## src/rtl/keypad_emulator.sv

```systemverilog
// keypad_emulator
//   Responder end of a 4x4 matrix-keypad scan interface. It emulates a physical
//   keypad for a scanning controller. A key-press request is taken over a
//   valid/ready handshake. The addressed contact is then closed for HOLD_CYCLES
//   clocks and opened for GAP_CYCLES clocks. While the contact is closed, the
//   matching active-low row is pulled low whenever the scanner drives that
//   column low.
//
//   Optional feature macro: KEYPAD_EMU_BOUNCE_EN
//     When this macro is defined, contact bounce is emulated at make and at
//     break (states BOUNCE_MAKE and BOUNCE_BREAK). Each bounce state runs
//     BOUNCE_COUNT closed/open pairs of BOUNCE_CYCLES clocks each.
//
// Ports
//   clk          in   1  system clock
//   reset        in   1  synchronous active-low reset (0 = reset)
//   key          in   4  requested key: [3:2] row index, [1:0] column index
//   press_valid  in   1  request strobe, accepted when press_ready is high
//   press_ready  out  1  high only while idle
//   columnN      in   4  scanner column drive, active-low
//   rowN         out  4  row return, active-low, 1 = released
//   pressed      out  1  contact currently closed
//   busy         out  1  high whenever not idle
module keypad_emulator #(
  parameter int HOLD_CYCLES   = 50_000,
  parameter int GAP_CYCLES    = 50_000,
  parameter int BOUNCE_CYCLES = 500,
  parameter int BOUNCE_COUNT  = 3
) (
  input  logic       clk,
  input  logic       reset,
  input  logic [3:0] key,
  input  logic       press_valid,
  output logic       press_ready,
  input  logic [3:0] columnN,
  output logic [3:0] rowN,
  output logic       pressed,
  output logic       busy
);

  localparam int MAX_HG  = (HOLD_CYCLES > GAP_CYCLES) ? HOLD_CYCLES : GAP_CYCLES;
  localparam int MAX_ALL = (MAX_HG > BOUNCE_CYCLES) ? MAX_HG : BOUNCE_CYCLES;
  localparam int CNT_W   = $clog2(MAX_ALL + 1);

  localparam logic [CNT_W-1:0] HOLD_LOAD = CNT_W'(HOLD_CYCLES - 1);
  localparam logic [CNT_W-1:0] GAP_LOAD  = CNT_W'(GAP_CYCLES - 1);
  localparam logic [CNT_W-1:0] CNT_ONE   = CNT_W'(1);

`ifdef KEYPAD_EMU_BOUNCE_EN
  localparam int PAIR_W = (BOUNCE_COUNT > 1) ? $clog2(BOUNCE_COUNT) : 1;
  localparam logic [CNT_W-1:0]  BOUNCE_LOAD = CNT_W'(BOUNCE_CYCLES - 1);
  localparam logic [PAIR_W-1:0] PAIR_LOAD   = PAIR_W'(BOUNCE_COUNT - 1);
  localparam logic [PAIR_W-1:0] PAIR_ONE    = PAIR_W'(1);

  typedef enum logic [2:0] {IDLE, HOLD, GAP, BOUNCE_MAKE, BOUNCE_BREAK} state_t;
`else
  typedef enum logic [1:0] {IDLE, HOLD, GAP} state_t;

  // BOUNCE_COUNT only shapes bounce emulation; here it is deliberately sunk.
  logic unused_bounce_count;
  assign unused_bounce_count = ^32'(BOUNCE_COUNT);
`endif

  state_t           state, state_next;
  logic [CNT_W-1:0] cnt, cnt_next;
  logic [3:0]       key_q, key_next;
  logic             pressed_next, busy_next;
  logic [3:0]       col_meta, col_s;
  logic             closed_d1, closed_d2;
  logic [3:0]       row_next;

`ifdef KEYPAD_EMU_BOUNCE_EN
  // phase: 0 = first half of a bounce pair, 1 = second half.
  logic              phase, phase_next;
  logic [PAIR_W-1:0] pair, pair_next;
`endif

  assign press_ready = (state == IDLE);

  // Next-state logic for the press sequencer.
  always_comb begin
    state_next = state;
    cnt_next   = cnt;
    key_next   = key_q;
`ifdef KEYPAD_EMU_BOUNCE_EN
    phase_next = phase;
    pair_next  = pair;
`endif
    case (state)
      IDLE: begin
        if (press_valid) begin
          key_next = key;
`ifdef KEYPAD_EMU_BOUNCE_EN
          state_next = BOUNCE_MAKE;
          cnt_next   = BOUNCE_LOAD;
          phase_next = 1'b0;
          pair_next  = PAIR_LOAD;
`else
          state_next = HOLD;
          cnt_next   = HOLD_LOAD;
`endif
        end
      end
      HOLD: begin
        if (cnt == '0) begin
`ifdef KEYPAD_EMU_BOUNCE_EN
          state_next = BOUNCE_BREAK;
          cnt_next   = BOUNCE_LOAD;
          phase_next = 1'b0;
          pair_next  = PAIR_LOAD;
`else
          state_next = GAP;
          cnt_next   = GAP_LOAD;
`endif
        end else begin
          cnt_next = cnt - CNT_ONE;
        end
      end
      GAP: begin
        if (cnt == '0) begin
          state_next = IDLE;
        end else begin
          cnt_next = cnt - CNT_ONE;
        end
      end
`ifdef KEYPAD_EMU_BOUNCE_EN
      BOUNCE_MAKE, BOUNCE_BREAK: begin
        if (cnt != '0) begin
          cnt_next = cnt - CNT_ONE;
        end else if (!phase) begin
          cnt_next   = BOUNCE_LOAD;
          phase_next = 1'b1;
        end else if (pair != '0) begin
          cnt_next   = BOUNCE_LOAD;
          phase_next = 1'b0;
          pair_next  = pair - PAIR_ONE;
        end else begin
          phase_next = 1'b0;
          if (state == BOUNCE_MAKE) begin
            state_next = HOLD;
            cnt_next   = HOLD_LOAD;
          end else begin
            state_next = GAP;
            cnt_next   = GAP_LOAD;
          end
        end
      end
`endif
      default: begin
        state_next = IDLE;
        cnt_next   = '0;
      end
    endcase
  end

  // Contact state follows the next state so that pressed/busy are registered
  // alongside it. Make bounce starts closed; break bounce starts open.
  always_comb begin
    pressed_next = 1'b0;
    case (state_next)
      HOLD:         pressed_next = 1'b1;
`ifdef KEYPAD_EMU_BOUNCE_EN
      BOUNCE_MAKE:  pressed_next = !phase_next;
      BOUNCE_BREAK: pressed_next = phase_next;
`endif
      default:      pressed_next = 1'b0;
    endcase
    busy_next = (state_next != IDLE);
  end

  // The contact state is delayed by two stages to line up with the column
  // synchronizer, so that rowN follows both inputs with the same latency.
  always_comb begin
    row_next = 4'hF;
    if (closed_d2 && !col_s[key_q[1:0]]) begin
      row_next[key_q[3:2]] = 1'b0;
    end
  end

  always_ff @(posedge clk) begin
    if (!reset) begin
      state     <= IDLE;
      cnt       <= '0;
      key_q     <= 4'h0;
      pressed   <= 1'b0;
      busy      <= 1'b0;
      col_meta  <= 4'hF;
      col_s     <= 4'hF;
      closed_d1 <= 1'b0;
      closed_d2 <= 1'b0;
      rowN      <= 4'hF;
`ifdef KEYPAD_EMU_BOUNCE_EN
      phase     <= 1'b0;
      pair      <= '0;
`endif
    end else begin
      state     <= state_next;
      cnt       <= cnt_next;
      key_q     <= key_next;
      pressed   <= pressed_next;
      busy      <= busy_next;
      col_meta  <= columnN;
      col_s     <= col_meta;
      closed_d1 <= pressed;
      closed_d2 <= closed_d1;
      rowN      <= row_next;
`ifdef KEYPAD_EMU_BOUNCE_EN
      phase     <= phase_next;
      pair      <= pair_next;
`endif
    end
  end

endmodule
```

## config.mk

```make
export PLATFORM = ihp-sg13g2
export DESIGN_NAME = keypad_emulator
export DESIGN_NICKNAME = d
export VERILOG_FILES = /design/src/rtl/keypad_emulator.sv
export SDC_FILE = /design/constraint.sdc
export NUM_CORES = 1
export LEC_CHECK = 0
export ABC_CLOCK_PERIOD_IN_PS = 1500
export BUFFER_PORTS_ARGS = -buffer_cell sg13g2_buf_4
export CORE_UTILIZATION = 58
export CTS_CLUSTER_SIZE = 7
export DETAILED_ROUTE_END_ITERATION = 10
export GPL_TIMING_DRIVEN = 0
export HOLD_SLACK_MARGIN = 0.03
export PLACE_DENSITY = 0.81
export REMOVE_ABC_BUFFERS = 1
export SLEW_MARGIN = 25
export SYNTH_ARGS = -nofsm -noshare
export SYNTH_HDL_FRONTEND = slang
export SYNTH_SLANG_ARGS = --single-unit
```

## constraint.sdc

```tcl
create_clock -name clk -period 1.5 [get_ports clk]
set_clock_uncertainty 0.15 [all_clocks]
set_input_delay 0.15 -clock clk [delete_from_list [all_inputs] [get_ports clk]]
set_output_delay 0.15 -clock clk [all_outputs]
set_load 0.02 [all_outputs]
```

* Yosys cells after proc, flatten, opt, wreduce, memory -nomap -nowiden
Index checks and enable logic that the tools add are counted.
Operators by class: add/subtract/negate cells 1, order comparisons 3, equality and inequality tests 5, mux-type cells 13, bitwise operators 1, reductions and logical operators 9
Operator list (count):
- $mux 16 | 3
- $pmux 16 s3 | 1
- $logic_not 16->1 | 1
- $sub 16x1->16 const B | 1
- $lt 2x3->1 const B | 2
- $mux 2 | 3
- $pmux 2 s3 | 1
- $reduce_and 2->1 | 3
- $eq 2x1->1 const B | 2
- $ne 2x2->1 const B | 2
- $not 4->4 | 1
- $mux 1 | 3
- $bmux 1 s2 | 1
- $demux 1 s2 | 1
- $eq 2x2->1 const B | 1
- $ge 2x1->1 const B | 1
- $logic_and 1x1->1 | 2
- $logic_not 2->1 | 1
- $reduce_bool 2->1 | 1
- $logic_not 1->1 | 1
Word-level totals: register bits after elaboration 38, bits of input ports 11, output and inout bits 7, word-level logic and storage cells 42

* Logic depth before layout (Yosys ltp)
Gate-level depths: netlist of the first run.
depth after elaboration 5, gate-level depth with buffers 7, depth with buffers taken out 5

* Worst setup path after synthesis of the first run
No wires, ideal clock.
path kind register -> register, start point reg cnt[0], end point reg cnt[11], library setup time 129 ps, data arrival time 1023 ps, data required time 1221 ps, setup slack 198 ps, cell stages (with the launch flop) 8, buffers on the path 2, period minus slack after synthesis 1302 ps, cell sequence dfrbpq_1 > or4_1 > buf_2 > nor4_2 > a21o_1 > buf_2 > a22oi_1 > o21ai_1
Between the ends: word-level cells in the longest chain between the ends 3, elaborated cells on any way between the ends 7, classes of those cells add/sub: 1; eq/ne: 1; mux: 3; reduce/logical: 2
Ends and longest elaborated chain:
- from (decl) | RTL line 65 | logic [CNT_W-1:0] cnt, cnt_next;
- from (signal assigned) | RTL line 198 | cnt <= cnt_next;
- $sub 16x1->16 / $logic_not 16->1 (equally long branches)
- $mux 16 (tied with other cells) | RTL line 120 | if (cnt == '0) begin
- $pmux 16 s3 / $reduce_and 2->1 (equally long branches)
Several ways; a longest one is shown, not always the timed one. The select of a mux whose other input is x is not followed. A chain may end at the register's enable or synchronous reset.

* Worst setup path after layout of the first run
start point reg cnt[0], end point reg cnt[14]
Same word-level chain as after synthesis.

==> results of run 1 <==
-- cells in the final DEF (no fill, tap or decap), types with 2 or more instances in the layout --
| master | n |
|---|---|
| sg13g2_a21oi_1 | 21 |
| sg13g2_a21oi_2 | 2 |
| sg13g2_a221oi_1 | 2 |
| sg13g2_a22oi_1 | 6 |
| sg13g2_buf_1 | 15 |
| sg13g2_buf_4 | 28 |
| sg13g2_dfrbpq_1 | 37 |
| sg13g2_dlygate4sd3_1 | 12 |
| sg13g2_inv_1 | 19 |
| sg13g2_nand2_1 | 20 |
| sg13g2_nand2b_1 | 10 |
| sg13g2_nand3_1 | 9 |
| sg13g2_nand4_1 | 2 |
| sg13g2_nor2_1 | 11 |
| sg13g2_nor2b_1 | 2 |
| sg13g2_nor3_1 | 6 |
| sg13g2_nor3_2 | 5 |
| sg13g2_nor4_2 | 5 |
| sg13g2_o21ai_1 | 23 |
| sg13g2_or3_1 | 2 |
| sg13g2_or4_1 | 2 |
| sg13g2_tiehi | 37 |
-- metal layers --
metal / vias up / global-route usage, % / routed length, um
Metal4: 0 / 0.3501 / 257
Metal1: 872 / - / -
Metal5: - / 0 / 0
Metal3: 51 / 10.27 / 2469
Metal2: 741 / 18.67 / 3173
-- sequential cells by signal, summed over array words and instances (netlist names) --
register,flops
busy,1
closed_d1,1
closed_d2,1
cnt,16
col_meta,4
col_s,4
key_q,4
pressed,1
rowN,4
state,1
-- worst paths after layout --
| kind | from | endpoint | slack (ns) | cells past startpoint |
|---|---|---|---|---|
| hold reg to reg | col_meta[2] | col_s[2] | 0.11 | 1 |
| setup reg to reg | cnt[0] | cnt[14] | 0.03 | 7 |
| setup / recovery | cnt[0] | cnt[14] | 0.03 | 7 |
| hold / removal | press_valid | cnt[9] | 0.04 | 3 |
-- layout make-up --
type,instances,area (sq um)
multi-input cells,139,1421
flip-flops and latches,37,1813
fillers,231,1121
tie cells,37,268.5
clock buffers,9,130.6
inverters,16,87.09
clock inverters,3,16.33
repair buffers,47,589.7
-- power by group --
| part | switching (mW) | internal, mW | total [mW] |
|---|---|---|---|
| registers | 0.0428 | 1.38 | 1.43 |
| logic | 0.207 | 0.159 | 0.366 |
| clock network | 0.226 | 0.226 | 0.452 |
| total | 0.476 | 1.77 | 2.25 |
-- per-stage QoR --
step / util (%) / TNS (ns) / instances / cell area, sq um / setup WS [ns]
after floorplan: - / 0 / 229 / 3567 / 0.1845
after global placement: 70.02 / -0.1365 / 246 / 3814 / -0.04052
after detailed placement: 71.35 / -0.7460 / 256 / 3886 / -0.1685
after CTS: 78.05 / 0 / 282 / 4251 / 0.009867
after global routing: 79.41 / -0.03532 / 288 / 4326 / -0.03532
final: 79.41 / 0 / 288 / 4326 / 0.02546
-- repair_timing --
action,CTS,global route
hold buffers,12,0
setup buffers,2,7
resized for setup,2,7
cloned,0,0
setup endpoints to repair,8,14
endpoints found under the hold margin,8,0
pin swaps,3,5
-- cells by family after synthesis --
| logic type | count (synthesis) |
|---|---|
| and+or+nand+nor | 81 |
| AOI/OAI and AO/OA | 56 |
| DFF | 37 |
| buffers and inverters | 24 |
| xor gates and xnor gates | 1 |
| muxes | 1 |
| other | 1 |
-- worst min-delay path: cells and delay by family --
| family | cells | cell delay, ns |
|---|---|---|
| buffers and inverters | 1 | 0.07 |
| AND/OR/NAND/NOR | 1 | 0.05 |
| AO/OA/AOI/OAI | 1 | 0.11 |
==> results.txt, run 1 <==
----------------------------------------------------
[Run status]
  Status ... completed

[Logic synthesis]
  Post-synthesis compound-gate area fraction ... between 15 and 20%
  Top flip-flop cell by instance count after synthesis ... sg13g2_dfrbpq_1
  Mux cell area share after synthesis ... between 1 and 1.5%
  Xor and xnor fraction of the mapped netlist area ... less than 1%
  Most frequently used cell type in the post-synthesis netlist ... sg13g2_dfrbpq_1
  Synth area leaders ... sg13g2_dfrbpq_1 53%, sg13g2_o21ai_1 6.2%, sg13g2_a21oi_1 5.6%, sg13g2_nand2_1 4.3%, sg13g2_nor4_2 3.2%
  Most frequent cells after synthesis ... 37 x sg13g2_dfrbpq_1, 23 x sg13g2_o21ai_1, 21 x sg13g2_a21oi_1
  Post-synthesis cell type count ... 30
  Main combinational cell family by area after synthesis ... simple AND/OR/NAND/NOR gates
  Synthesis warning total ... 1
  Simple logic cell fraction of the synthesized area ... 23.56%
  Sequential element share of the synthesized area ... a little over half
  Post-synthesis cell count ... approximately 200
  Post-synth top area share ... roughly 53%
  Mean cell area of the mapped netlist ... between 15 and 20 sq um
  Post-synth top area cell ... sg13g2_dfrbpq_1
  Register bit total from synthesis ... 37
  Cell area after technology mapping ... about 3400 sq um

[Setup path]
  Cell chain of the critical path ... or4_1 > buf_4 > nor3_2 > buf_1 > nand3_1 > a21oi_1 > nor3_2
  Critical path arrival ... between 1 and 1.5 ns
  CP Launch Type ... flop
  Critical setup path kind ... flop to flop
  CP required ... 1.45 ns
  Cell with the largest stage delay on the worst path ... sg13g2_or4_1
  Maximum single-stage delay on the critical path ... 0.27 ns
  Family of cells with the greatest summed delay on the critical path ... simple AND/OR/NAND/NOR gates
  Buf+Inv Stages, Crit Path ... 2
  Top fanout value on the critical path ... 8
  CP most frequent cell ... sg13g2_nor3_2
  Kind of end point of the critical path ... flop

[Clocking]
  CTS tree ... done
  Clk pin slew, worst setup/hold paths ... 0.05 ns
  CTS Buf Count ... 9
  Clock Path Buffers ... 2
  Max H-tree Level ... 3
  Clock sink total ... 37
  Clock latency on the worst-skew pair ... ~0.23 ns
  Clk root buf ... sg13g2_buf_4

[Timing]
  Slew at the pin with the worst max-slew slack ... roughly 0.29 ns
  Slew Limit Fails ... 0
  Number of failing setup endpoints in the final timing report ... 0
  Worst hold slack ... about 0.043 ns
  Pins over their fanout limit ... 0
  Maximum clock frequency ... around 680 MHz
  Clock period minus final worst setup slack ... between 1 and 1.5 ns
  Final critical-path share of the clock period ... between 90% and 100%
  Number of hold violations in the final report ... 0
  Worst slew margin ... 88.25%

[Power and ir drop]
  PnR Total Power ... between 2 and 2.5 mW
  Worst vdd ir ... just over 5000 uV
  P per Cell Area ... between 500 and 600 nW/um^2
  Static leakage ... around 97 nW

[Place]
  Final estimated routing congestion in global placement ... roughly 0.46
  Port-buffer cells ... 17
  DP Wirelength ... 4121 um

[Floorplan]
  CORE AREA ... 5447 sq um
  Site row count ... 19
  Die height ... 111.4 um
  DIE WIDTH ... about 110 um
  Count of boundary I/O pins ... 18
  Starting density of the core ... approximately 62%
  Die footprint ... roughly 12000 sq um
  Number of well-tap cells placed ... 0

[Global routing]
  Pin count of the biggest net entering global routing ... 9
  Number of antenna violations at the first check in global routing ... 0
  Global route overflow ... 0
  Number of global-route vias before repair ... 1599
  Total global-route track usage ... under 10%
  Global-route wire length before repair ... approximately 9500 um

[Detailed routing]
  Count of TritonRoute iterations in the first routing pass ... 4
  Detailed Route WL ... about 5900 um
  # DRC ... 0
  Total number of vias ... 1664
  Violation count after the first detailed-route iteration ... 118
  Wire per inst ... a little over 20 um
  Residual antenna-violating net count after detailed routing ... 0
  Vias per cell ... approximately 5.8

[Worst hold path]
  Class of the tightest hold or removal check ... primary input to flop

[Cells and area]
  Final layout net count ... slightly below 300
  Post-synthesis to final-layout area growth ... 27.62%
  Fraction of layout instances using a drive strength above 1 ... about 15%
  Antenna diode count ... 0

[Run]
  Maximum capacitance violations ... 0

----------------------------------------------------
No activity file was read; power rests on OpenSTA's default activity.
==> run 2, diff against run 1 <==
--- a/config.mk
+++ b/config.mk
@@ -7,12 +7,11 @@
 export LEC_CHECK = 0
 export ABC_CLOCK_PERIOD_IN_PS = 1500
 export BUFFER_PORTS_ARGS = -buffer_cell sg13g2_buf_4
-export CORE_UTILIZATION = 58
+export CORE_UTILIZATION = 45
 export CTS_CLUSTER_SIZE = 7
 export DETAILED_ROUTE_END_ITERATION = 10
 export GPL_TIMING_DRIVEN = 0
 export HOLD_SLACK_MARGIN = 0.03
-export PLACE_DENSITY = 0.81
 export REMOVE_ABC_BUFFERS = 1
 export SLEW_MARGIN = 25
 export SYNTH_ARGS = -nofsm -noshare
==> results.txt, run 2 (synthesis results as in run 1) <==
----------------------------------------------------
[Global routing]
  Metal3 routing resource usage after global routing ... 9.271% (-1.0 points)
  GR Layer Usage Metal4 ... 0% (-0.35 points)
  Number of antenna violations at the first check in global routing ... 0 (unchanged)
  Fraction of Metal2 tracks used by global routing ... 14.57% (-4.1 points)
  Global route overflow ... 0 (unchanged)
  Global-route wire length before repair ... 9288 um (-2.6%)
  Total global-route track usage ... 5.808% (-1.2 points)
  Number of global-route vias before repair ... 1586 (-0.81%)
  Pin count of the biggest net entering global routing ... 9 (unchanged)
  Grt peak-use layer ... Metal2

[Place]
  Port-buffer cells ... 17 (unchanged)
  Final estimated routing congestion in global placement ... 0.4544 (-2.0%)
  DP Wirelength ... 4023 um (-2.4%)

[Setup path]
  Top fanout value on the critical path ... 8 (unchanged)
  CP required ... 1.45 ns (about the same)
  CP Launch Type ... flop
  Critical setup path kind ... flop to flop
  Critical path arrival ... 1.36 ns (-0.07 ns)
  Kind of end point of the critical path ... flop

[Clocking]
  Clock latency on the worst-skew pair ... 0.22 ns (about the same)
  Max H-tree Level ... 3 (unchanged)
  Clk pin slew, worst setup/hold paths ... 0.04 ns (about the same)
  Clock Path Buffers ... 2 (unchanged)
  Clock sink total ... 37 (unchanged)
  CTS Buf Count ... 9 (unchanged)
  CTS tree ... done
  Clk root buf ... sg13g2_buf_4

[Detailed routing]
  Detailed Route WL ... 5644 um (-4.3%)
  Residual antenna-violating net count after detailed routing ... 0 (unchanged)
  Total number of vias ... 1554 (-6.6%)
  Vias per cell ... 5.415 (-6.3%)
  Count of TritonRoute iterations in the first routing pass ... 4 (unchanged)
  Violation count after the first detailed-route iteration ... 77 (-35%)
  Wire per inst ... 19.67 um (-4.0%)
  # DRC ... 0 (unchanged)

[Timing]
  Pins over their fanout limit ... 0 (unchanged)
  Final critical-path share of the clock period ... 94.15% (-4.2 points)
  Maximum clock frequency ... 708.1 MHz (+4.4%)
  Number of failing setup endpoints in the final timing report ... 0 (unchanged)
  Slew Limit Fails ... 0 (unchanged)
  Worst slew margin ... 88.22% (about the same)
  Slew at the pin with the worst max-slew slack ... 0.2955 ns (+0.0009520 ns)
  Setup repair after global routing missed its margin ... false
  Number of hold violations in the final report ... 0 (unchanged)
  Clock period minus final worst setup slack ... 1.412 ns (-0.06229 ns)
  Worst hold slack ... 0.07600 ns (+0.03341 ns)

[Floorplan]
  CORE AREA ... 7185 sq um (+32%)
  Starting density of the core ... 47.17% (-15 points)
  Site row count ... 22 (+3)
  DIE WIDTH ... 121.8 um (+9.3%)
  Die footprint ... 14830 sq um (+19%)
  Count of boundary I/O pins ... 18 (unchanged)
  Number of well-tap cells placed ... 0 (unchanged)
  Die height ... 121.8 um (+9.3%)

[Power and ir drop]
  Static leakage ... 199.7 nW (+110%)
  Sequential Power Share ... 63.8% (+0.2 points)
  Relative contribution of the clock network to total power ... 20.3% (+0.2 points)
  Fraction of power spent switching nets ... 21.16% (-0.038 points)
  Net load switching power ... 473.6 uW (-0.53%)
  Comb pwr share ... 15.9% (-0.4 points)
  Worst vdd ir ... 7818 uV (+55%)
  Power Internal ... 1.764 mW (-0.30%)
  P per Cell Area ... 516.9 nW/um^2 (-0.43%)

[Cells and area]
  Final layout net count ... 297 (-0.34%)
  Max reg flops ... 16 (unchanged)
  Top reg by flops ... cnt
  Highest-count cells in the layout ignoring fill and taps ... 37 x sg13g2_dfrbpq_1, 37 x sg13g2_tiehi, 26 x sg13g2_buf_4
  Post-synthesis to final-layout area growth ... 27.73% (about the same)
  Antenna diode count ... 0 (unchanged)
  Fraction of layout instances using a drive strength above 1 ... 16.03% (+0.75 points)
  Final standard cell utilization of the core ... 60.25% (-19 points)

[Run status]
  Status ... completed

[Worst hold path]
  Class of the tightest hold or removal check ... primary input to flop

[Run]
  Maximum capacitance violations ... 0 (unchanged)

----------------------------------------------------
-- run 2: layout make-up --
type                            instances  area (sq um)
Clock buffer                            9         130.6
Clock inverter                          3         16.33
Fill cell                             386          2856
Inverter                               16         87.09
Multi-Input combinational cell        139          1430
Sequential cell                        37          1813
Tie cell                               37         268.5
Timing Repair Buffer                   46         584.2
-- run 2: worst paths after layout --
check	from	to	slack, ns	cells past startpoint
worst min register to register	col_meta[1]	col_s[1]	0.11	1
worst min-delay path	reset	col_meta[3]	0.08	3
worst max-delay path	cnt[0]	cnt[15]	0.09	6
worst max register to register	cnt[0]	cnt[15]	0.09	6
-- run 2: timing repair --
action | 4_1_cts | 5_1_grt
setup buffers | 2 | 5
pin swaps | 2 | 3
setup endpoints to repair | 10 | 12
resized for setup | 1 | 7
hold endpoints to repair | 9 | 0
hold buffers | 13 | 0
-- run 2: routing by layer --
metal | up-vias | routed length (um)
Metal1 | 872 | -
Metal2 | 672 | 3107
Metal3 | 10 | 2484
Metal4 | 0 | 52
Metal5 | - | 0
-- run 2: power groups by stage --
stage,Combinational [mW],Sequential (mW),Clock [mW]
after detailed placement,0.308,1.44,0
after global placement,0.291,1.44,0
final,0.355,1.43,0.455
after floorplan,0.210,1.44,0
after global routing,0.395,1.43,0.512
after CTS,0.335,1.43,0.472
-- run 2: metrics by stage --
step | setup TNS, ns | setup WS [ns] | cell area (sq um) | total power [mW] | cells
after detailed placement | -0.9518 | -0.1919 | 3886 | 1.748 | 256
final | 0 | 0.08775 | 4329 | 2.238 | 287
after CTS | 0 | 0.0001105 | 4255 | 2.232 | 282
after global placement | -0.3995 | -0.07464 | 3814 | 1.735 | 246
after floorplan | 0 | 0.1845 | 3567 | 1.646 | 229
after global routing | 0 | 0.008028 | 4329 | 2.340 | 287
-- run 2: critical path: stages, from the launching register on --
cell and delay (ns):
sg13g2_dfrbpq_1 0.22, sg13g2_or4_1 0.26, sg13g2_buf_2 0.15, sg13g2_nor3_2 0.15, sg13g2_and2_1 0.16, sg13g2_a221oi_1 0.10
sg13g2_nor3_2 0.10
==> run 3, diff against run 2 <==
--- a/config.mk
+++ b/config.mk
@@ -5,11 +5,11 @@
 export SDC_FILE = /design/constraint.sdc
 export NUM_CORES = 1
 export LEC_CHECK = 0
-export ABC_CLOCK_PERIOD_IN_PS = 1500
-export BUFFER_PORTS_ARGS = -buffer_cell sg13g2_buf_4
+export ABC_CLOCK_PERIOD_IN_PS = 1540
 export CORE_UTILIZATION = 45
 export CTS_CLUSTER_SIZE = 7
 export DETAILED_ROUTE_END_ITERATION = 10
+export DONT_BUFFER_PORTS = 1
 export GPL_TIMING_DRIVEN = 0
 export HOLD_SLACK_MARGIN = 0.03
 export REMOVE_ABC_BUFFERS = 1
==> constraint.sdc (replaced) <==
create_clock -name clk -period 1.54 [get_ports clk]
set_clock_uncertainty 0.15 [all_clocks]
set_input_delay 0.154 -clock clk [delete_from_list [all_inputs] [get_ports clk]]
set_output_delay 0.154 -clock clk [all_outputs]
set_load 0.02 [all_outputs]
==> results.txt, run 3 (synthesis results as in run 1) <==
----------------------------------------------------
[Timing]
  Maximum clock frequency ... 680.0 MHz
  Final setup margin ... 0.06937 ns (-0.01838 ns)
  Worst hold slack ... 0.1249 ns (+0.04891 ns)
  Number of hold violations in the final report ... 0 (unchanged)
  Final critical-path share of the clock period ... 95.50%
  Number of failing setup endpoints in the final timing report ... 0 (unchanged)
  Setup repair after global routing missed its margin ... true
  Pins over their fanout limit ... 0 (unchanged)
  Clock period minus final worst setup slack ... ~1.5 ns
  Slew Limit Fails ... 0 (unchanged)
  Worst slew margin ... 79.18% (-9.0 points)
  Slew at the pin with the worst max-slew slack ... 0.5221 ns (+0.2266 ns)

[Detailed routing]
  Residual antenna-violating net count after detailed routing ... 0 (unchanged)
  # DRC ... 0 (unchanged)
  Total Metal3 wirelength after detailed routing ... 2441 um (-1.7%)
  Detailed Route WL ... 5802 um (+2.8%)
  Metal4 wire length ... 105 um (+100%)
  Post-route Metal2 wirelength ... 3255 um (+4.8%)
  Wire per inst ... 21.49 um (+9.3%)
  Count of TritonRoute iterations in the first routing pass ... 4 (unchanged)
  Vias per cell ... 5.741 (+6.0%)
  Total number of vias ... 1550 (-0.26%)
  Violation count after the first detailed-route iteration ... 51 (-34%)

[Worst hold path]
  Hold depth ... 5 (+2)
  Hold path endpoint ... cnt[11]
  Class of the tightest hold or removal check ... primary input to flop
  Min-Delay Startpoint ... reset

[Place]
  Port-buffer cells ... 0 (-17)
  Placed instance area ... 3618 sq um (-6.9%)
  DP Wirelength ... 3939 um (-2.1%)
  Cells after DPL ... 236 (-7.8%)
  Setup Slack @ Placement ... -0.03764 ns (+0.1543 ns)
  Final estimated routing congestion in global placement ... 0.4545 (about the same)

[Cells and area]
  Antenna diode count ... 0 (unchanged)
  Top reg by flops ... cnt
  Final design instance area without fill ... 4095 sq um (-5.4%)
  Number of standard cells in the final layout excluding fillers ... 270 (-5.9%)
  Max reg flops ... 16 (unchanged)
  Final layout net count ... 280 (-5.7%)
  Post-synthesis to final-layout area growth ... 20.82%
  Highest-count cells in the layout ignoring fill and taps ... 37 x sg13g2_dfrbpq_1, 37 x sg13g2_tiehi, 23 x sg13g2_o21ai_1
  Fraction of layout instances using a drive strength above 1 ... 10.00% (-6.0 points)

[Floorplan]
  Number of well-tap cells placed ... 0 (unchanged)
  Die footprint ... 14830 sq um (unchanged)
  Count of boundary I/O pins ... 18 (unchanged)
  Die height ... 121.8 um (unchanged)
  Starting density of the core ... 47.17% (unchanged)
  CORE AREA ... 7185 sq um (unchanged)
  DIE WIDTH ... 121.8 um (unchanged)
  Site row count ... 22 (unchanged)

[Clocking]
  Max H-tree Level ... 3 (unchanged)
  Clock latency on the worst-skew pair ... 0.23 ns (about the same)
  Clk root buf ... sg13g2_buf_4
  CTS tree ... done
  Clock sink total ... 37 (unchanged)
  Clock Path Buffers ... 2 (unchanged)
  CTS Buf Count ... 9 (unchanged)
  Clk pin slew, worst setup/hold paths ... 0.04 ns (about the same)

[Power and ir drop]
  Static leakage ... 209.3 nW (+4.8%)
  Sequential Power Share ... 64.8% (+1.0 points)
  Comb pwr share ... 14.8% (-1.1 points)
  P per Cell Area ... 524.5 nW/um^2 (+1.5%)
  Power Internal ... 1.697 mW (-3.8%)
  Worst vdd ir ... 5851 uV (-25%)
  Net load switching power ... 451.0 uW (-4.8%)
  Relative contribution of the clock network to total power ... 20.5% (+0.2 points)
  Fraction of power spent switching nets ... 21.00% (-0.17 points)

[Global routing]
  Number of antenna violations at the first check in global routing ... 0 (unchanged)
  Global-route wire length before repair ... 9316 um (+0.30%)
  Number of global-route vias before repair ... 1533 (-3.3%)
  Pin count of the biggest net entering global routing ... 22 (+13)
  Total global-route track usage ... 5.857% (+0.049 points)
  Global route overflow ... 0 (unchanged)

[Run]
  Maximum capacitance violations ... 0 (unchanged)

[Setup path]
  Reg-to-reg slack, setup ... 0.11 ns (+0.02 ns)
  Capture point of the worst reg-to-reg path ... cnt[15]
  CP Launch Type ... primary input
  Top fanout value on the critical path ... 9 (+1)
  Critical setup path kind ... primary input to flop
  CP required ... 1.49 ns (+0.04 ns)
  Critical path arrival ... 1.42 ns (+0.06 ns)
  Crit Reg-Reg Startpoint ... cnt[0]
  Cell count of the worst reg-to-reg path ... 6 (unchanged)
  Kind of end point of the critical path ... flop

[Run status]
  Status ... completed

----------------------------------------------------
## run 3: what timing repair did
item                                    in CTS  in global routing
endpoints found under the setup margin       9                  9
endpoints found under the hold margin       34                  0
pin swaps                                    3                  1
gates cloned                                 0                  0
resized for setup                            0                  8
setup buffers                                3                  1
hold buffers                                15                  0
## run 3: per-stage QoR
| step | total power [mW] | util, % | TNS [ns] |
|---|---|---|---|
| global route | 2.249 | 56.99 | -0.01718 |
| finish | 2.148 | 56.99 | 0 |
| detailed placement | 1.671 | 50.35 | -0.1207 |
| floorplan | 1.603 | - | 0 |
| CTS | 2.149 | 56.14 | 0 |
| global placement | 1.657 | 49.65 | -0.3020 |
## run 3: metal layers
| metal | part of all wire (%) | vias to the layer above | track usage (%) |
|---|---|---|---|
| Metal1 | - | 834 | - |
| Metal2 | 56 | 687 | 15.66 |
| Metal3 | 42 | 29 | 8.602 |
| Metal4 | 1.8 | 0 | 0 |
| Metal5 | 0 | - | 0 |
## run 3: worst max-delay path by stage
stage	cells after the start	start	end	slack, ns
after floorplan	5	cnt[14]	cnt[14]	0.22
after global placement	5	cnt[0]	cnt[8]	-0.06
after detailed placement	7	pressed	cnt[7]	-0.04
after CTS	6	cnt[0]	cnt[12]	0.02
after global routing	8	reset	cnt[12]	-0.02
final	8	reset	cnt[12]	0.07
## run 3: worst max-delay path: stages
cell and delay [ns]:
sg13g2_dlygate4sd3_1 0.34, sg13g2_buf_1 0.16, sg13g2_buf_4 0.17, sg13g2_buf_2 0.13, sg13g2_nand2_1 0.12, sg13g2_nor3_2 0.15
sg13g2_nand3_1 0.12, sg13g2_o21ai_1 0.06
## run 3: power by group through the flow
| stage | combinational, mW | clock (mW) | sequential [mW] |
|---|---|---|---|
| 6_report | 0.317 | 0.439 | 1.39 |
| 2_1_floorplan | 0.204 | 0 | 1.40 |
| 3_5_place_dp | 0.267 | 0 | 1.40 |
| 5_1_grt | 0.356 | 0.497 | 1.40 |
| 4_1_cts | 0.302 | 0.457 | 1.39 |
| 3_3_place_gp | 0.246 | 0 | 1.41 |
## run 3: cell type report
cell class,instances,area (sq um)
flip-flops and latches,37,1813
tie cells,37,268.5
repair buffers,29,362.9
inverters,16,87.09
clock inverters,3,16.33
fillers,407,3090
clock buffers,9,130.6
multi-input cells,139,1417
